This design was run with a modified .lib file in place of the original IHP SG13G2 PDK's. Gate delays, capacitances and power were changed (see the excerpt below), so these are not the results of the original IHP SG13G2. The PDK's .lef, .gds and wire RC files are unchanged.

==> config.mk <==
export PLATFORM = ihp-sg13g2
export DESIGN_NAME = proc_dpath_alu_iter_flat
export DESIGN_NICKNAME = d
export VERILOG_FILES = /design/src/rtl/proc_dpath_alu_iter_if.sv /design/src/rtl/proc_dpath_alu_iter.sv /design/src/flat_wrapper.sv
export SDC_FILE = /design/constraint.sdc
export NUM_CORES = 1
export LEC_CHECK = 0
export ABC_AREA = 1
export BUFFER_PORTS_ARGS = -buffer_cell sg13g2_buf_2
export CORE_ASPECT_RATIO = 0.5
export CORE_UTILIZATION = 44
export CTS_CLUSTER_SIZE = 6
export DETAILED_ROUTE_END_ITERATION = 8
export GPL_TIMING_DRIVEN = 0
export LIB_FILES = /design/modified/sg13g2_stdcell_typ_1p20V_25C.lib
export PLACE_DENSITY = 0.64
export SLEW_MARGIN = 25
export SYNTH_ARGS = -nofsm -noshare
export SYNTH_HDL_FRONTEND = slang
export SYNTH_SLANG_ARGS = --single-unit
==> constraint.sdc <==
create_clock -name clk -period 8.9 [get_ports clk]
set_input_delay 0.445 -clock clk [delete_from_list [all_inputs] [get_ports clk]]
set_output_delay 0.445 -clock clk [all_outputs]
set_load 0.01 [all_outputs]
==> src/rtl/proc_dpath_alu_iter_if.sv <==
// proc_dpath_alu_iter_if: val/rdy request/response bundle for the iterative ALU.
interface proc_dpath_alu_iter_if #(parameter int p_nbits = 32);
  logic               req_val;
  logic               req_rdy;
  logic [4:0]         req_fn;
  logic [p_nbits-1:0] req_in0;
  logic [p_nbits-1:0] req_in1;
  logic               resp_val;
  logic               resp_rdy;
  logic [p_nbits-1:0] resp_out;
  logic               resp_eq;
  logic               resp_lt;
  logic               resp_ltu;
  modport master (
    output req_val, req_fn, req_in0, req_in1, resp_rdy,
    input  req_rdy, resp_val, resp_out, resp_eq, resp_lt, resp_ltu
  );
  modport slave (
    input  req_val, req_fn, req_in0, req_in1, resp_rdy,
    output req_rdy, resp_val, resp_out, resp_eq, resp_lt, resp_ltu
  );
endinterface

==> src/rtl/proc_dpath_alu_iter.sv <==
// proc_dpath_alu_iter: multi-cycle ALU with single-cycle ops plus iterative RV32M multiply/divide.
module proc_dpath_alu_iter #(
  parameter int p_nbits = 32
) (
  input logic                  clk,
  input logic                  reset,
  proc_dpath_alu_iter_if.slave io
);
  localparam int N  = p_nbits;
  localparam int SW = $clog2(p_nbits);
  localparam int CW = $clog2(p_nbits + 1);
  typedef enum logic [1:0] {IDLE, CALC, DONE} state_t;
  state_t         state_q;
  logic           rdy_q;
  logic [CW-1:0]  cnt_q;
  logic [4:0]     fn_q;
  logic [N-1:0]   in0_q;
  logic [N-1:0]   b_q;
  logic [2*N-1:0] p_q;
  logic           mul_q;
  logic           nq_q;
  logic           nr_q;
  logic           dz_q;
  logic [N-1:0]   out_q;
  logic           eq_q;
  logic           lt_q;
  logic           ltu_q;
  logic [N-1:0]   in0;
  logic [N-1:0]   in1;
  logic [4:0]     fn;
  logic [SW-1:0]  sh;
  logic [N-1:0]   sum;
  logic           eq;
  logic           lt;
  logic           ltu;
  logic [N-1:0]   alu_d;
  logic           is_iter;
  logic           is_mul;
  logic           s0;
  logic           s1;
  logic [N-1:0]   mag0;
  logic [N-1:0]   mag1;
  logic [N:0]     madd;
  logic [N:0]     rsh;
  logic [N:0]     rdiff;
  logic [2*N-1:0] p_d;
  logic [2*N-1:0] prod;
  logic [N-1:0]   quo;
  logic [N-1:0]   rem;
  logic [N-1:0]   fin_d;
  assign in0     = io.req_in0;
  assign in1     = io.req_in1;
  assign fn      = io.req_fn;
  assign sh      = in1[SW-1:0];
  assign sum     = in0 + in1;
  assign eq      = in0 == in1;
  assign lt      = $signed(in0) < $signed(in1);
  assign ltu     = in0 < in1;
  assign is_iter = fn >= 5'd13 && fn <= 5'd20;
  assign is_mul  = fn <= 5'd16;
  // Signed flavours: MULH/MULHSU/DIV/REM treat in0 as signed; MULH/DIV/REM treat in1 as signed.
  assign s0      = (fn == 5'd14 || fn == 5'd15 || fn == 5'd17 || fn == 5'd19) && in0[N-1];
  assign s1      = (fn == 5'd14 || fn == 5'd17 || fn == 5'd19) && in1[N-1];
  assign mag0    = s0 ? -in0 : in0;
  assign mag1    = s1 ? -in1 : in1;
  always_comb begin
    alu_d = '0;
    case (fn)
      5'd0:  alu_d = sum;
      5'd1:  alu_d = in0 - in1;
      5'd2:  alu_d = in0 & in1;
      5'd3:  alu_d = in0 | in1;
      5'd4:  alu_d = in0 ^ in1;
      5'd5:  alu_d = N'(lt);
      5'd6:  alu_d = N'(ltu);
      5'd7:  alu_d = $signed(in0) >>> sh;
      5'd8:  alu_d = in0 >> sh;
      5'd9:  alu_d = in0 << sh;
      5'd10: alu_d = {sum[N-1:1], 1'b0};
      5'd11: alu_d = in0;
      5'd12: alu_d = in1;
      default: alu_d = '0;
    endcase
  end
  // Multiply: shift-add with the multiplier in the low half of p_q, partial product in the high half.
  assign madd  = {1'b0, p_q[2*N-1:N]} + (p_q[0] ? {1'b0, b_q} : {(N+1){1'b0}});
  // Divide: restoring step, remainder in the high half, dividend shifting out / quotient shifting in low.
  assign rsh   = {p_q[2*N-1:N], p_q[N-1]};
  assign rdiff = rsh - {1'b0, b_q};
  assign p_d   = mul_q ? {madd, p_q[N-1:1]}
               : rdiff[N] ? {rsh[N-1:0], p_q[N-2:0], 1'b0} : {rdiff[N-1:0], p_q[N-2:0], 1'b1};
  assign prod  = nq_q ? -p_d : p_d;
  assign quo   = p_d[N-1:0];
  assign rem   = p_d[2*N-1:N];
  assign fin_d = fn_q == 5'd13 ? prod[N-1:0]
               : fn_q <= 5'd16 ? prod[2*N-1:N]
               : fn_q <= 5'd18 ? (dz_q ? '1 : nq_q ? -quo : quo)
               : (dz_q ? in0_q : nr_q ? -rem : rem);
  always_ff @(posedge clk or negedge reset) begin
    if (!reset) begin
      state_q <= IDLE;
      rdy_q   <= 1'b0;
      cnt_q   <= '0;
      fn_q    <= '0;
      in0_q   <= '0;
      b_q     <= '0;
      p_q     <= '0;
      mul_q   <= 1'b0;
      nq_q    <= 1'b0;
      nr_q    <= 1'b0;
      dz_q    <= 1'b0;
      out_q   <= '0;
      eq_q    <= 1'b0;
      lt_q    <= 1'b0;
      ltu_q   <= 1'b0;
    end else begin
      case (state_q)
        IDLE: begin
          rdy_q <= 1'b1;
          if (io.req_val && rdy_q) begin
            rdy_q <= 1'b0;
            fn_q  <= fn;
            in0_q <= in0;
            eq_q  <= eq;
            lt_q  <= lt;
            ltu_q <= ltu;
            if (is_iter) begin
              state_q <= CALC;
              cnt_q   <= CW'(N);
              mul_q   <= is_mul;
              b_q     <= is_mul ? mag0 : mag1;
              p_q     <= {{N{1'b0}}, is_mul ? mag1 : mag0};
              nq_q    <= s0 ^ s1;
              nr_q    <= s0;
              dz_q    <= !is_mul && in1 == '0;
            end else begin
              state_q <= DONE;
              out_q   <= alu_d;
            end
          end
        end
        CALC: begin
          p_q   <= p_d;
          cnt_q <= cnt_q - CW'(1);
          if (cnt_q == CW'(1)) begin
            state_q <= DONE;
            out_q   <= fin_d;
          end
        end
        DONE: begin
          if (io.resp_rdy) begin
            state_q <= IDLE;
            rdy_q   <= 1'b1;
          end
        end
        default: state_q <= IDLE;
      endcase
    end
  end
  assign io.req_rdy  = rdy_q;
  assign io.resp_val = state_q == DONE;
  assign io.resp_out = out_q;
  assign io.resp_eq  = eq_q;
  assign io.resp_lt  = lt_q;
  assign io.resp_ltu = ltu_q;
endmodule

==> src/flat_wrapper.sv <==
// flat-port wrapper written by rule: the top's interface ports become plain ports
module proc_dpath_alu_iter_flat 
#(
  parameter int p_nbits = 32
)
  (clk, reset, io_req_val, io_req_fn, io_req_in0, io_req_in1, io_resp_rdy, io_req_rdy, io_resp_val, io_resp_out, io_resp_eq, io_resp_lt, io_resp_ltu);
  proc_dpath_alu_iter_if #(.p_nbits(p_nbits)) io_i ();
  input logic clk;
  input logic reset;
  input wire logic [$bits(io_i.req_val)-1:0] io_req_val;
  input wire logic [$bits(io_i.req_fn)-1:0] io_req_fn;
  input wire logic [$bits(io_i.req_in0)-1:0] io_req_in0;
  input wire logic [$bits(io_i.req_in1)-1:0] io_req_in1;
  input wire logic [$bits(io_i.resp_rdy)-1:0] io_resp_rdy;
  output wire logic [$bits(io_i.req_rdy)-1:0] io_req_rdy;
  output wire logic [$bits(io_i.resp_val)-1:0] io_resp_val;
  output wire logic [$bits(io_i.resp_out)-1:0] io_resp_out;
  output wire logic [$bits(io_i.resp_eq)-1:0] io_resp_eq;
  output wire logic [$bits(io_i.resp_lt)-1:0] io_resp_lt;
  output wire logic [$bits(io_i.resp_ltu)-1:0] io_resp_ltu;
  assign io_i.req_val = io_req_val;
  assign io_i.req_fn = io_req_fn;
  assign io_i.req_in0 = io_req_in0;
  assign io_i.req_in1 = io_req_in1;
  assign io_i.resp_rdy = io_resp_rdy;
  assign io_req_rdy = io_i.req_rdy;
  assign io_resp_val = io_i.resp_val;
  assign io_resp_out = io_i.resp_out;
  assign io_resp_eq = io_i.resp_eq;
  assign io_resp_lt = io_i.resp_lt;
  assign io_resp_ltu = io_i.resp_ltu;
  proc_dpath_alu_iter #(.p_nbits(p_nbits)) u_core (.clk(clk), .reset(reset), .io(io_i));
endmodule
==> ihp-sg13g2_excerpts/config.mk <==
# From ihp-sg13g2/config.mk (excerpt)
# The design's config.mk overrides what is set with ?=.
export DONT_USE_CELLS += \
sg13g2_lgcp_1 \
sg13g2_sighold \
sg13g2_slgcp_1 \
sg13g2_dfrbp_2
export IO_PLACER_V ?= Metal2
export IO_PLACER_H ?= Metal3
export MIN_ROUTING_LAYER    ?= Metal2
export MAX_ROUTING_LAYER    ?= Metal5
==> ihp-sg13g2_excerpts/tech.lef <==
# From ihp-sg13g2/lef/sg13g2_tech.lef (excerpt)
LAYER Metal1
  TYPE ROUTING ;
  DIRECTION HORIZONTAL ;
  PITCH 0.42 ;
  WIDTH 0.16 ;
END Metal1
LAYER Metal2
  TYPE ROUTING ;
  DIRECTION VERTICAL ;
  PITCH 0.48 ;
  WIDTH 0.20 ;
END Metal2
LAYER Metal3
  TYPE ROUTING ;
  DIRECTION HORIZONTAL ;
  PITCH 0.42 ;
  WIDTH 0.20 ;
END Metal3
LAYER Metal4
  TYPE ROUTING ;
  DIRECTION VERTICAL ;
  PITCH 0.48 ;
  WIDTH 0.20 ;
END Metal4
LAYER Metal5
  TYPE ROUTING ;
  DIRECTION HORIZONTAL ;
  PITCH 0.42 ;
  WIDTH 0.20 ;
END Metal5
# From ihp-sg13g2/lef/sg13g2_stdcell.lef (excerpt)
SITE CoreSite
  CLASS CORE ;
  SIZE 0.48 BY 3.78 ;
END CoreSite
==> ihp-sg13g2_excerpts/setRC.tcl <==
# From ihp-sg13g2/setRC.tcl (excerpt)
# Resistance in kohm and capacitance in pF, per um of wire. Final timing uses extracted values instead.
set_layer_rc -layer Metal2 -resistance 2.53519E-03 -capacitance 1.69121E-04
set_layer_rc -layer Metal3 -resistance 1.54329E-03 -capacitance 1.82832E-04
set_layer_rc -layer Metal4 -resistance 6.31424E-04 -capacitance 1.66454E-04
set_layer_rc -layer Metal5 -resistance 6.84051E-04 -capacitance 8.57431E-05
set_wire_rc -signal -resistance 2.07259E-03 -capacitance 1.73072E-04
set_wire_rc -clock -resistance 2.48603E-03 -capacitance 1.44812E-04
==> ihp-sg13g2_excerpts/modified/cells.lib <==
/* modified .lib (not the original values) */
/* Excerpt of the modified library that the flow read. It holds, for a selection of cell families,
   the type with the most total area after synthesis of run 1. Some cells of the worst setup path
   after layout of run 1 are included. Some of that path's arcs have their delay table, with only
   the index points near the path's slews and loads. The other tables are samples, cut to their
   first index points. Other cells, attributes and tables are omitted. */
/* /design/modified/sg13g2_stdcell_typ_1p20V_25C.lib (modified) */
library (sg13g2_stdcell_typ_1p20V_25C) {
  delay_model : table_lookup;
  capacitive_load_unit (1,pf);
  leakage_power_unit : "1pW";
  time_unit : "1ns";
  voltage_unit : "1V";
  nom_voltage : 1.2;
  power_lut_template (POWER_7x7ds1) {
    variable_1 : input_transition_time;
    variable_2 : total_output_net_capacitance;
  }
  lu_table_template (TIMING_DELAY_7x7ds1) {
    variable_1 : input_net_transition;
    variable_2 : total_output_net_capacitance;
  }
  power_lut_template (passive_POWER_7x1ds1) {
    variable_1 : input_transition_time;
  }
  cell (sg13g2_a21oi_1) {
    area : 9.072;
    cell_leakage_power : 83.5682;
    pin (Y) {
      direction : "output";
      function : "!((A1*A2)+B1)";
      timing () {
        related_pin : "A2";
        timing_sense : negative_unate;
        timing_type : combinational;
        cell_fall (TIMING_DELAY_7x7ds1) {
          index_1 ("0.0186, 0.0966");
          index_2 ("0.001, 0.0234");
          values ( \
            "0.0498481, 0.157597", \
            "0.0826787, 0.200165" \
          );
        }
      }
      internal_power () {
        related_pin : "B1";
        rise_power (POWER_7x7ds1) {
          index_1 ("0.0186, 0.0966, 0.174");
          index_2 ("0.001, 0.0234");
          values ( \
            "0.00182997, 0.00219508", \
            "0.00178146, 0.00199201", \
            "0.00190712, 0.00192954" \
          );
        }
      }
    }
    pin (A1) {
      direction : "input";
      capacitance : 0.00340573;
    }
    pin (A2) {
      direction : "input";
      capacitance : 0.00344592;
    }
    pin (B1) {
      direction : "input";
      capacitance : 0.00325247;
    }
  }
  cell (sg13g2_and3_1) {
    area : 12.7008;
    cell_leakage_power : 92.3971;
    pin (X) {
      direction : "output";
      function : "(A*B*C)";
      timing () {
        related_pin : "A";
        timing_sense : positive_unate;
        timing_type : combinational;
        cell_rise (TIMING_DELAY_7x7ds1) {
          index_1 ("0.0186, 0.0966, 0.174");
          index_2 ("0.001, 0.0234");
          values ( \
            "0.119568, 0.220126", \
            "0.161861, 0.263098", \
            "0.192649, 0.295928" \
          );
        }
      }
    }
    pin (A) {
      direction : "input";
      capacitance : 0.00258643;
    }
    pin (B) {
      direction : "input";
      capacitance : 0.0025647;
    }
    pin (C) {
      direction : "input";
      capacitance : 0.00257293;
    }
  }
  cell (sg13g2_buf_8) {
    area : 23.5872;
    cell_leakage_power : 568.006;
    pin (X) {
      direction : "output";
      function : "A";
      timing () {
        related_pin : "A";
        timing_sense : positive_unate;
        timing_type : combinational;
        cell_rise (TIMING_DELAY_7x7ds1) {
          index_1 ("0.0186, 0.0966");
          index_2 ("0.001, 0.1872, 0.312");
          values ( \
            "0.0687206, 0.158315, 0.212271", \
            "0.115225, 0.206265, 0.260038" \
          );
        }
      }
    }
    pin (A) {
      direction : "input";
      capacitance : 0.00788052;
    }
  }
  cell (sg13g2_dfrbpq_1) {
    area : 48.9888;
    cell_leakage_power : 199.101;
    pin (Q) {
      direction : "output";
      function : "IQ";
      timing () {
        related_pin : "CLK";
        timing_sense : non_unate;
        timing_type : rising_edge;
        cell_rise (TIMING_DELAY_7x7ds1) {
          index_1 ("0.0186, 0.0966");
          index_2 ("0.0234, 0.039, 0.0648, 0.108");
          values ( \
            "0.338981, 0.405254, 0.515215, 0.698115", \
            "0.397344, 0.463795, 0.573208, 0.756229" \
          );
        }
      }
    }
    pin (CLK) {
      direction : "input";
      capacitance : 0.00332362;
      internal_power () {
        rise_power (passive_POWER_7x1ds1) {
          index_1 ("0.0186, 0.0966");
          values ( \
            "0.0143608, 0.0138587" \
          );
        }
      }
    }
    pin (D) {
      direction : "input";
      capacitance : 0.00170354;
    }
    pin (RESET_B) {
      direction : "input";
      capacitance : 0.00610399;
    }
    ff (IQ,IQN) {
      clear : "RESET_B'";
      clocked_on : "CLK";
      next_state : "D";
    }
  }
  cell (sg13g2_inv_1) {
    area : 5.4432;
    cell_leakage_power : 23.3112;
    pin (Y) {
      direction : "output";
      function : "!(A)";
    }
    pin (A) {
      direction : "input";
      capacitance : 0.00283878;
    }
  }
  cell (sg13g2_inv_4) {
    area : 10.8864;
    pin (Y) {
      direction : "output";
      function : "!(A)";
      timing () {
        related_pin : "A";
        timing_sense : negative_unate;
        timing_type : combinational;
        cell_fall (TIMING_DELAY_7x7ds1) {
          index_1 ("0.174, 0.3294");
          index_2 ("0.001, 0.0936, 0.156");
          values ( \
            "0.071881, 0.272929, 0.353461", \
            "0.0897386, 0.364419, 0.468137" \
          );
        }
      }
    }
    pin (A) {
      direction : "input";
      capacitance : 0.0111089;
    }
  }
  cell (sg13g2_mux2_1) {
    area : 18.144;
    cell_leakage_power : 96.0722;
    pin (X) {
      direction : "output";
      function : "(!S*A0)+(S*A1)";
      timing () {
        related_pin : "A0";
        timing_sense : positive_unate;
        timing_type : combinational;
        cell_rise (TIMING_DELAY_7x7ds1) {
          index_1 ("0.0186, 0.0966");
          index_2 ("0.001, 0.0234");
          values ( \
            "0.139972, 0.265091", \
            "0.202892, 0.328601" \
          );
        }
      }
    }
    pin (A0) {
      direction : "input";
      capacitance : 0.00316983;
    }
    pin (A1) {
      direction : "input";
      capacitance : 0.00328846;
    }
    pin (S) {
      direction : "input";
      capacitance : 0.00575735;
    }
  }
  cell (sg13g2_nand2_2) {
    area : 10.8864;
    cell_leakage_power : 65.8439;
    pin (Y) {
      direction : "output";
      function : "!(A*B)";
      timing () {
        related_pin : "B";
        timing_sense : negative_unate;
        timing_type : combinational;
        cell_fall (TIMING_DELAY_7x7ds1) {
          index_1 ("0.174, 0.3294, 0.6408");
          index_2 ("0.001, 0.0468, 0.078");
          values ( \
            "0.131551, 0.375168, 0.505838", \
            "0.162634, 0.471512, 0.617868", \
            "0.203017, 0.622133, 0.801824" \
          );
        }
      }
    }
    pin (A) {
      direction : "input";
      capacitance : 0.00710136;
    }
    pin (B) {
      direction : "input";
      capacitance : 0.00725568;
    }
  }
  cell (sg13g2_nor2_1) {
    area : 7.2576;
    cell_leakage_power : 33.1694;
    pin (Y) {
      direction : "output";
      function : "!(A+B)";
      internal_power () {
        related_pin : "B";
        rise_power (POWER_7x7ds1) {
          index_1 ("0.0186, 0.0966");
          index_2 ("0.001, 0.0234");
          values ( \
            "0.00276967, 0.00328771", \
            "0.00266624, 0.00297364" \
          );
        }
      }
    }
    pin (A) {
      direction : "input";
      capacitance : 0.00273661;
    }
    pin (B) {
      direction : "input";
      capacitance : 0.00262715;
    }
  }
  cell (sg13g2_nor2b_1) {
    area : 9.072;
    pin (Y) {
      direction : "output";
      function : "!(A+!B_N)";
      timing () {
        related_pin : "A";
        timing_sense : negative_unate;
        timing_type : combinational;
        cell_fall (TIMING_DELAY_7x7ds1) {
          index_1 ("0.174, 0.3294");
          index_2 ("0.001, 0.0234");
          values ( \
            "0.0566606, 0.160316", \
            "0.0715097, 0.213771" \
          );
        }
      }
    }
    pin (A) {
      direction : "input";
      capacitance : 0.00263113;
    }
    pin (B_N) {
      direction : "input";
      capacitance : 0.00203934;
    }
  }
  cell (sg13g2_o21ai_1) {
    area : 9.072;
    cell_leakage_power : 81.0496;
    pin (Y) {
      direction : "output";
      function : "!((A1+A2)*B1)";
      timing () {
        related_pin : "A1";
        timing_sense : negative_unate;
        timing_type : combinational;
        cell_rise (TIMING_DELAY_7x7ds1) {
          index_1 ("0.0186, 0.0966");
          index_2 ("0.001, 0.0234, 0.039");
          values ( \
            "0.125662, 0.420419, 0.62225", \
            "0.179255, 0.48134, 0.683703" \
          );
        }
      }
    }
    pin (A1) {
      direction : "input";
      capacitance : 0.00370871;
    }
    pin (A2) {
      direction : "input";
      capacitance : 0.00367466;
    }
    pin (B1) {
      direction : "input";
      capacitance : 0.00353059;
    }
  }
  cell (sg13g2_or2_1) {
    area : 9.072;
    cell_leakage_power : 79.2775;
    pin (X) {
      direction : "output";
      function : "(A+B)";
      timing () {
        related_pin : "A";
        timing_sense : positive_unate;
        timing_type : combinational;
        cell_rise (TIMING_DELAY_7x7ds1) {
          index_1 ("0.0186, 0.0966, 0.174");
          index_2 ("0.001, 0.0234, 0.039");
          values ( \
            "0.100333, 0.217767, 0.295078", \
            "0.166484, 0.28485, 0.362255", \
            "0.209145, 0.329058, 0.40639" \
          );
        }
      }
    }
    pin (A) {
      direction : "input";
      capacitance : 0.00288844;
    }
    pin (B) {
      direction : "input";
      capacitance : 0.00268763;
    }
  }
  cell (sg13g2_xnor2_1) {
    area : 14.5152;
    cell_leakage_power : 124.651;
    pin (Y) {
      direction : "output";
      function : "!(A^B)";
      timing () {
        related_pin : "A";
        timing_sense : non_unate;
        timing_type : combinational;
        cell_rise (TIMING_DELAY_7x7ds1) {
          index_1 ("0.0186, 0.0966, 0.174");
          index_2 ("0.001, 0.0234, 0.039");
          values ( \
            "0.055484, 0.190143, 0.281874", \
            "0.0835766, 0.222955, 0.315057", \
            "0.101028, 0.251294, 0.344192" \
          );
        }
      }
    }
    pin (A) {
      direction : "input";
      capacitance : 0.00579044;
    }
    pin (B) {
      direction : "input";
      capacitance : 0.00524096;
    }
  }
}
# results with the modified .lib
======== The excerpt's cells in the synthesized netlist of run 1 ========
instances and area
  cell                           count  area of all instances (um^2)
  dfrbpq_1                       181    8867.0
  nor2_1                         1100   7983.4
  a21oi_1                        582    5279.9
  inv_1                          648    3527.2
  xnor2_1                        147    2133.7
  nor2b_1                        202    1832.5
  buf_8                          64     1509.6
  inv_4                          32     348.4
  nand2_2                        31     337.5
  mux2_1                         11     199.6
  o21ai_1                        21     190.5
  or2_1                          21     190.5
  and3_1                         5      63.5
  types not in the excerpt (27)  1446   15924.1
  total                          4491   48387.4

======== Cell delays on the worst setup path of the routed design of run 1 ========
Loads are pin plus wire capacitance. Wire resistance can move a delay away from a plain table lookup.
start of the path
  kind .................................... flip-flop to flip-flop
  launch clock arrival .................... 0.3694 ns
arc by arc
  cell            arc       edges         wire delay to the input (ns)  input transition (ns)  load capacitance (pF)  cell delay (ns)  arrival at the output (ns)
  dfrbpq_1        CLK to Q  rise to rise  0.0000                        0.0284                 0.0517                 0.4653           0.8347
  inv_4           A to Y    rise to fall  0.0030                        0.3276                 0.0188                 0.1420           0.9798
  nor2_1          B to Y    fall to rise  0.0001                        0.1091                 0.0133                 0.1471           1.1269
  nor2_2          A to Y    rise to fall  0.0001                        0.1395                 0.0119                 0.0846           1.2116
  nor2b_2         A to Y    fall to rise  0.0002                        0.0530                 0.0124                 0.0785           1.2902
  nor2b_2         A to Y    rise to fall  0.0001                        0.0743                 0.0060                 0.0437           1.3341
  nor2b_2         A to Y    fall to rise  0.0000                        0.0287                 0.0111                 0.0662           1.4003
  nor3_2          C to Y    rise to fall  0.0002                        0.0648                 0.0073                 0.0458           1.4463
  nor2b_2         A to Y    fall to rise  0.0001                        0.0502                 0.0150                 0.0858           1.5321
  nor3_2          C to Y    rise to fall  0.0002                        0.0841                 0.0078                 0.0529           1.5852
  nor2b_2         A to Y    fall to rise  0.0001                        0.0535                 0.0118                 0.0766           1.6618
  nor3_2          C to Y    rise to fall  0.0002                        0.0720                 0.0077                 0.0487           1.7107
  (+35 left out)  --        --            --                            --                     --                     --               --
  nor3_1          A to Y    fall to rise  0.0004                        0.1286                 0.0144                 0.2391           5.2962
  nand2_2         B to Y    rise to fall  0.0002                        0.2249                 0.0133                 0.2130           5.5094
  nor3_2          C to Y    fall to rise  0.0002                        0.1340                 0.0111                 0.1304           5.6399
  nor2_1          B to Y    rise to fall  0.0002                        0.1213                 0.0095                 0.0818           5.7218
  inv_1           A to Y    fall to rise  0.0000                        0.0998                 0.0059                 0.1072           5.8291
  a21oi_1         A2 to Y   rise to fall  0.0000                        0.0826                 0.0063                 0.1043           5.9335
  nor3_2          B to Y    fall to rise  0.0000                        0.1083                 0.0091                 0.1339           6.0674
  nor3_2          B to Y    rise to fall  0.0001                        0.1091                 0.0085                 0.0706           6.1382
  nor2b_1         A to Y    fall to rise  0.0001                        0.0781                 0.0278                 0.2288           6.3671
  nor2b_1         A to Y    rise to fall  0.0010                        0.2506                 0.0037                 0.0788           6.4469
  nor2_1          B to Y    fall to rise  0.0000                        0.0582                 0.0037                 0.0663           6.5132
  inv_1           A to Y    rise to fall  0.0000                        0.0572                 0.0032                 0.0651           6.5783
end of the path
  arrival ................................. 6.5784 ns
  data required time ...................... 9.0896 ns
  setup slack ............................. 2.5113 ns

# results with the modified .lib
==> results of run 1 <==
-- power groups by stage --
stage                     Clock [mW]  Sequential [mW]  Combinational (mW)
after CTS                       1.50             2.16                5.05
after global placement             0             2.18                4.78
after detailed placement           0             2.17                5.02
after global routing            1.54             2.19                5.54
final                           1.51             2.17                5.22
after floorplan                    0             2.11                3.57
-- synth_stat cells (all sizes together) --
cell | count | area (um2)
a22oi | 119 | 1290
and3 | 7 | 88.9
dfrbpq | 181 | 8870
nor4 | 58 | 697
nand3b | 4 | 50.8
and2 | 6 | 54.4
nand2 | 63 | 570
xor2 | 23 | 334
or2 | 21 | 191
nor3 | 462 | 4950
xnor2 | 147 | 2130
o21ai | 21 | 191
a21oi | 604 | 5600
buf | 345 | 4530
nor2b | 268 | 2670
inv | 752 | 4440
nand2b | 14 | 132
mux2 | 12 | 220
nor2 | 1272 | 9860
a21o | 13 | 165
or4 | 1 | 14.5
nand4 | 5 | 54.4
a221oi | 83 | 1200
nand3 | 10 | 90.7
-- cells by family (layout without fill, tap and decap cells) --
| family | Yosys count | after routing | share of synthesized area |
|---|---|---|---|
| xor gates and xnor gates | 170 | 170 | 0.0510 |
| other | 0 | 1 | 0 |
| and+or+nand+nor | 2191 | 2191 | 0.401 |
| AOI/OAI and AO/OA | 840 | 840 | 0.175 |
| muxes | 12 | 12 | 0.00454 |
| DFF | 181 | 181 | 0.183 |
| buffers and inverters | 1097 | 1430 | 0.185 |
-- registers in the layout (all words and copies together) (netlist names), 2 cells and up --
| signal | cells |
|---|---|
| u_core.fn_q | 5 |
| u_core.io.resp_out | 32 |
| u_core.b_q | 32 |
| u_core.p_q | 64 |
| u_core.in0_q | 32 |
| u_core.cnt_q | 6 |
| u_core.state_q | 2 |
-- worst paths after layout --
path | cells past startpoint | endpoint | from
max reg2reg | 58 | u_core.io.resp_out[29]$_DFFE_PN0P_ | u_core.b_q[0]$_DFFE_PN0P_
min reg2reg | 2 | u_core.in0_q[24]$_DFFE_PN0P_ | u_core.in0_q[24]$_DFFE_PN0P_
max in group asynchronous | 6 | u_core.p_q[7]$_DFFE_PN0P_ | reset
min | 2 | u_core.state_q[1]$_DFFE_PN0P_ | io_resp_rdy
max | 58 | u_core.io.resp_out[29]$_DFFE_PN0P_ | u_core.b_q[0]$_DFFE_PN0P_
min in group asynchronous | 3 | u_core.state_q[0]$_DFFE_PN0P_ | reset
-- cell type report --
cell class | instances | area [um2] | share of cell area
Antenna cell | 1 | 5.44 | 0.000103
Buffer | 345 | 4530 | 0.0856
Clock buffer | 60 | 2380 | 0.0451
Inverter | 752 | 4440 | 0.0841
Multi-Input combinational cell | 3213 | 30600 | 0.578
Sequential cell | 181 | 8870 | 0.168
Timing Repair Buffer | 273 | 2060 | 0.0389
-- layer usage --
metal	share of wire	track usage
Metal5	0.014	0.00401
Metal4	0.14	0.0330
Metal3	0.45	0.270
Metal2	0.39	0.360
-- stage by stage --
step | instances | util | total power, mW | instance area, um2 | setup WS, ns
2_1_floorplan | 4491 | - | 5.68 | 48400 | 4.53
3_3_place_gp | 4533 | 0.452 | 6.96 | 48800 | 3.35
3_5_place_dp | 4764 | 0.467 | 7.20 | 50400 | 2.55
4_1_cts | 4824 | 0.489 | 8.71 | 52800 | 2.53
5_1_grt | 4824 | 0.489 | 9.27 | 52800 | 1.99
6_report | 4825 | 0.489 | 8.89 | 52800 | 2.51
-- placed cells by master, fill, tap and decap left out, drive strengths merged, types with 23 or more instances in the layout --
master	synthesis	layout
nor2b	268	268
a21oi	604	604
buf	345	678
xor2	23	23
nor2	1272	1272
a22oi	119	119
inv	752	752
a221oi	83	83
nand2	63	63
nor4	58	58
nor3	462	462
dfrbpq	181	181
xnor2	147	147
==> results.toml, run 1 <==
[power_and_ir_drop]
ir_worst_vdd_mv = 4.44
power.leakage_nw = 1570
p_sw_mw = 3.62
p_int_mw = 5.28
p_per_area_nw_per_um2 = 168
pwr-share-seq = 0.244
pwr-share-clk = 0.169
p_sw_frac = 0.407
combPwrFrac = 0.587

[setup_path]
worst_setup_path_start_kind = "register"
cpMaxStageDelayCell = "dfrbpq_1"
cp_max_fo = 8
arrival_ns = 6.58
critPathCaptureType = "register"
slowest_delay_ns = 0.47
r2r_slack_ns = 2.51
cpLargestDelayFamily = "simple AND/OR/NAND/NOR gates"
required_ns = 9.09
cp_common_cell = "nor2b_2"
path_buf_inv = 11
critical_path_class = "register to register"

[final_layout]
area_growth_pct = 9.19
nets = 4888
n_fill_cell = 6867
drive_gt1_frac = 0.159

[routing]
metal2_length_um = 69400
vias_per_cell = 6.89
vias = 33200
route.metal3.wl_um = 80100
routedWlPerCell_um = 36.7
wl_metal4_um = 24900
ant_nets = 0
routed_wl_um = 177000
drtPass1Iterations = 6
drtIter0Drc = 3481
drc = 0

[clock_tree]
clk_latency_ns = 0.37
numCtsBuffers = 49
cts-resized-gates = 0
post-cts-setup-buffers = 0
clk_path_buf_depth = 3
cts_root_buffer = "buf_16"
cts.hold.buffers_added = 0
path_clk_slew_ns = 0.03
cts.sink_count = 181
cts_tree = "done"
ctsHtreeMaxLevel = 5

[floorplanning]
n_tap_cell = 0
die_w_um = 504
fp-row-count = 61
die_area_um2 = 136000
core_um2 = 108000
io_pins = 110
start_util = 0.448
die_h_um = 270

[timing]
worst_hold_slack_ns = 0.342
fanout_violations = 1
final.setup.tns_ns = 0
min_period_over_period = 0.718
timing.final.crit_period_ns = 6.39
maxSlewHeadroom = 0.689
clock_skew_ns = 0.00849
max_slew.worst_pin.slew_ns = 0.780
drv_slew = 0
rsz0062_at_grt = "false"
setup_viol = 0
hold_viol = 0
fmax_ghz = 0.157

[run_status]
outcome = "finished with violations"
violations = "max-fanout violations"

[logic_synthesis]
ys_seq_elements = 181
syn_avg_cell_area_um2 = 10.8
synth.cell_area_um2 = 48400
synth_nets = 4564
yosys_warnings = 1
ys_types = 40
seq_area_frac_synth = 0.183
synthCells = 4491

[grt]
antenna_found_initial = 0
grt_pass1_vias = 31000
grt_pass1_wl_um = 249000
track_usage = 0.164
grt_max_degree = 17
overflow = 0

[placement]
io_buffers = 42
hpwl_um = 153000
gp_congestion = 0.645

[job]
drv_cap = 0

[min_path]
hp-class = "input port to register"
Power figures use the tool's default switching activity.
==> run 2: changes to the inputs <==
==> constraint.sdc (replaced) <==
create_clock -name clk -period 5.88 [get_ports clk]
set_input_delay 0.294 -clock clk [delete_from_list [all_inputs] [get_ports clk]]
set_output_delay 0.294 -clock clk [all_outputs]
set_load 0.01 [all_outputs]
# results with the modified .lib
==> run 2 against run 1 <==
Against the previous run: the run still ends with max-fanout violations unresolved; core utilization rose by 0.82 points; non-clock buffer count increased by 82; final cell count is 1.7% higher; via count grew 1.1%; sequential power increased by 51%; clock power up 51%; combinational power up 60%; sequential cell count did not move; critical path type unchanged.
==> results.toml, run 2 (same netlist as run 1, synthesis figures left out) <==
[run_status]
outcome = "finished with violations"
violations = "max-fanout violations"

[clock_tree]
numCtsBuffers = 49
clk_path_buf_depth = 3
cts.sink_count = 181
cts.hold.buffers_added = 0
ctsHtreeMaxLevel = 5
cts_root_buffer = "buf_16"
path_clk_slew_ns = 0.03
clk_latency_ns = 0.37
cts_tree = "done"

[setup_path]
arrival_ns = 5.88
critical_path_class = "register to register"
r2r_slack_ns = 0.19
critPathCaptureType = "register"
worstReg2RegEnd = "u_core.io.resp_out[24]$_DFFE_PN0P_"
cp_max_fo = 5
cp_common_cell = "buf_1"
worstSetupEndpoint = "u_core.io.resp_out[24]$_DFFE_PN0P_"
slowest_delay_ns = 0.31
required_ns = 6.07
reg2reg_depth = 53
critPathLaunch = "u_core.b_q[4]$_DFFE_PN0P_"
worst_setup_path_start_kind = "register"
worstReg2RegStart = "u_core.b_q[4]$_DFFE_PN0P_"
cpMaxStageDelayCell = "dfrbpq_2"

[routing]
vias_per_cell = 6.84
routed.top_layer = "Metal5"
route.metal3.wl_um = 80400
routed_wl_um = 178000
metal2_length_um = 70600
wl_metal4_um = 24800
vias = 33600
ant_nets = 0
drtPass1Iterations = 6
routedWlPerCell_um = 36.4
drtIter0Drc = 3706
drc = 0

[final_layout]
design_area_um2 = 53700
final_common_cell = "nor2_1"
final_cell_mix = "nor2_1 (1,084), inv_1 (643), a21oi_1 (581)"
largest_reg_flops = 64
antennaDiodeCount = 0
nets = 4970
drive_gt1_frac = 0.168
area_growth_pct = 11.0
max_flop_register = "u_core.p_q"

[timing]
timing.final.crit_period_ns = 5.69
worst_hold_slack_ns = 0.192
maxSlewHeadroom = 0.679
fanout_violations = 1
drv_slew = 0
final.setup.tns_ns = 0
fmax_ghz = 0.176
setup_viol = 0
min_period_over_period = 0.967
max_slew.worst_pin.slew_ns = 0.805
hold_viol = 0
clock_skew_ns = 0.00951

[power_and_ir_drop]
power.leakage_nw = 1560
ir_worst_vdd_mv = 6.75
power.total_mw = 13.9
p_per_area_nw_per_um2 = 259

[job]
drv_cap = 0

[grt]
grt_pass1_wl_um = 249000
grt_max_degree = 17
track_usage = 0.164
antenna_found_initial = 0
overflow = 0
grt_pass1_vias = 31000

[floorplanning]
die_h_um = 270
start_util = 0.448
core_um2 = 108000
io_pins = 110
n_tap_cell = 0
die_area_um2 = 136000
die_w_um = 504
fp-row-count = 61

[placement]
gp_congestion = 0.645
io_buffers = 42
hpwl_um = 153000
placed_cell_area_um2 = 50400

[min_path]
min_from = "io_resp_rdy"
hp-class = "input port to register"
==> run 2: changes by cell type in the layout (fill, tap and decap cells not counted), sizes merged <==
cell,change
buf,+82
antennanp,-1
==> run 2: routing by layer <==
layer / track usage / up-vias
Metal2: 0.361 / 15500
Metal4: 0.0325 / 234
Metal3: 0.270 / 2553
Metal1: - / 15300
Metal5: 0.00401 / -
==> run 2: per-stage QoR <==
stage / std cells / worst slack [ns] / utilization
after floorplan: 4491 / 1.51 / -
after global placement: 4533 / 0.326 / 0.452
after detailed placement: 4764 / -0.466 / 0.467
after CTS: 4826 / 0.0324 / 0.490
after global routing: 4906 / -0.0953 / 0.497
final: 4906 / 0.195 / 0.497
==> run 2: how the worst min path moves through the flow <==
stage / end / depth (start not counted)
finish: u_core.state_q[1]$_DFFE_PN0P_ / 2
global route: u_core.state_q[1]$_DFFE_PN0P_ / 2
CTS: u_core.state_q[1]$_DFFE_PN0P_ / 2
detailed placement: u_core.in0_q[29]$_DFFE_PN0P_ / 2
global placement: u_core.io.resp_out[23]$_DFFE_PN0P_ / 2
floorplan: u_core.in0_q[0]$_DFFE_PN0P_ / 2
==> run 2: area by class of cell <==
cell class,instances,area (um2)
fillers,6828,54300
clock buffers,60,2380
multi-input cells,3213,30700
repair buffers,356,2750
plain buffers,344,4520
flip-flops and latches,181,8870
inverters,752,4480
==> run 2: worst max-delay path, delay by kind of cell (launching register included) <==
kind | cells | cell delay (ns)
buf+inv | 34 | 3.10
xor+xnor | 1 | 0.09
simple gates | 18 | 1.99
flops | 1 | 0.31
==> run 2: repair_timing <==
action,4_1_cts,5_1_grt
gates resized for setup,10,58
setup endpoints to repair,29,31
pin swaps,2,33
setup buffers,2,81
==> run 2: power by group <==
| part | total, mW | internal (mW) | switching (mW) |
|---|---|---|---|
| logic | 8.34 | 3.48 | 4.86 |
| clock network | 2.28 | 1.76 | 0.521 |
| registers | 3.28 | 3.05 | 0.230 |
==> run 3: changes to the inputs <==
==> constraint.sdc (replaced) <==
create_clock -name clk -period 5.4 [get_ports clk]
set_input_delay 0.27 -clock clk [delete_from_list [all_inputs] [get_ports clk]]
set_output_delay 0.27 -clock clk [all_outputs]
set_load 0.01 [all_outputs]
# results with the modified .lib
==> run 3 against run 2 <==
Against the previous run: the flow finishes with violations (max-fanout violations, negative setup slack); via count rose by 2.8%; fmax is 1.9% higher; count of clock-buffer cells in the layout stayed put; clock power grew 8.8%; clock skew barely moved; register-to-register slack got worse by 0.38 ns; first-iteration DRC count is 8.2% higher; wire length rose by 2.7%; critical path depth shrank 5; final cell count up 2.9%; sequential share of layout area shrank 0.64 points; worst setup slack worse by 0.38 ns; critical endpoint is now u_core.io.resp_out[12]$_DFFE_PN0P_; largest power group unchanged.
==> results.toml, run 3 (same netlist as run 1, synthesis figures left out) <==
[timing]
finalWorstSetupSlack_ns = -0.181
clock_skew_ns = 0.00961
worst_hold_slack_ns = 0.171
maxSlewHeadroom = 0.679
rsz0062_at_grt = "true"
min_period_over_period = 1.03
drv_slew = 0
fanout_violations = 1
fmax_ghz = 0.179
hold_viol = 0
final.setup.tns_ns = -2.15
setup_viol = 24
timing.final.crit_period_ns = 5.58
max_slew.worst_pin.slew_ns = 0.806

[grt]
track_usage = 0.165
grt_pass1_wl_um = 250000
grt_pass1_vias = 31100
antenna_found_initial = 0
overflow = 0
grt_max_degree = 17

[routing]
drc = 0
drtIter0Drc = 4011
routedWlPerCell_um = 36.3
drtPass1Iterations = 5
wl_metal4_um = 27000
ant_nets = 0
vias_per_cell = 6.84
metal2_length_um = 72000
vias = 34500
route.metal3.wl_um = 81400
routed_wl_um = 183000

[final_layout]
drive_gt1_frac = 0.195
largest_reg_flops = 64
area_growth_pct = 15.5
final_common_cell = "nor2_1"
design_area_um2 = 55900
max_flop_register = "u_core.p_q"
final_util = 0.517
fin_cells = 5049
final_cell_mix = "nor2_1 (1,035), inv_1 (630), buf_1 (613)"
antennaDiodeCount = 0
nets = 5113

[clock_tree]
cts_tree = "done"
clk_path_buf_depth = 3
cts.hold.buffers_added = 0
path_clk_slew_ns = 0.03
ctsHtreeMaxLevel = 5
cts.sink_count = 181
clk_latency_ns = 0.37
cts_root_buffer = "buf_16"
numCtsBuffers = 49

[placement]
post-place-ws_ns = -0.946
io_buffers = 42
hpwl_um = 153000
placed_cell_area_um2 = 50400
dp_cells = 4764
gp_congestion = 0.645

[setup_path]
critPathLaunch = "u_core.p_q[35]$_DFFE_PN0P_"
worstReg2RegStart = "u_core.p_q[35]$_DFFE_PN0P_"
critPathCaptureType = "register"
r2r_slack_ns = -0.18
required_ns = 5.59
cpMaxStageDelayCell = "dfrbpq_2"
critical_path_class = "register to register"
slowest_delay_ns = 0.33
worst_setup_path_start_kind = "register"
cp_common_cell = "buf_1"
cp_max_fo = 5
arrival_ns = 5.77

[power_and_ir_drop]
pwr-share-seq = 0.216
pwr-share-clk = 0.150
p_per_area_nw_per_um2 = 296
p_int_mw = 9.96
combPwrFrac = 0.634
p_sw_mw = 6.60
power.total_mw = 16.6
power.leakage_nw = 1540
p_sw_frac = 0.399
ir_worst_vdd_mv = 11.2

[floorplanning]
n_tap_cell = 0
fp-row-count = 61
core_um2 = 108000
die_w_um = 504
io_pins = 110
start_util = 0.448
die_h_um = 270
die_area_um2 = 136000

[run_status]
outcome = "finished with violations"
violations = "max-fanout violations, negative setup slack"

[job]
drv_cap = 0

[min_path]
hp-class = "input port to register"
min_from = "io_resp_rdy"
[run 3: cell count changes in the layout (fill, tap and decap cells not counted), sizes merged]
cell,before,now
buf,760,903
[run 3: final cells by class]
class / count / area, um2
clock buffer: 60 / 2380
fill: 6672 / 52100
buffer: 340 / 4550
sequential: 181 / 8870
timing repair buffer: 503 / 4250
inverter: 752 / 4530
multi-input combinational: 3213 / 31300
[run 3: critical path: cells and delay by family, from the launching register on]
family	cells	cell delay, ns
simple gates	14	1.64
flops	1	0.33
buf+inv	31	3.03
xor+xnor	2	0.26
compound gates	1	0.14
[run 3: power groups by stage]
stage	registers, mW	logic (mW)	clock network (mW)
after CTS	3.56	8.65	2.47
after detailed placement	3.58	8.28	0
final	3.57	10.5	2.48
after global placement	3.60	7.88	0
after global routing	3.60	11.0	2.54
after floorplan	3.48	5.88	0
[run 3: worst paths after layout]
path / depth (start not counted) / endpoint
setup / recovery: 48 / u_core.io.resp_out[12]$_DFFE_PN0P_
hold / removal: 2 / u_core.state_q[1]$_DFFE_PN0P_
setup reg to reg: 48 / u_core.io.resp_out[12]$_DFFE_PN0P_
hold reg to reg: 2 / u_core.in0_q[24]$_DFFE_PN0P_
max in group asynchronous: 6 / u_core.p_q[4]$_DFFE_PN0P_
min in group asynchronous: 3 / u_core.state_q[0]$_DFFE_PN0P_
[run 3: timing repair]
item	4_1_cts	5_1_grt
setup buffers	39	194
resized for setup	50	210
endpoints found under the hold margin	0	0
setup endpoints to repair	32	35
pin swaps	29	124
[run 3: layer usage]
layer / global-route usage / share of wire
Metal2: 0.363 / 0.39
Metal3: 0.271 / 0.44
Metal4: 0.0333 / 0.15
Metal5: 0.00393 / 0.015
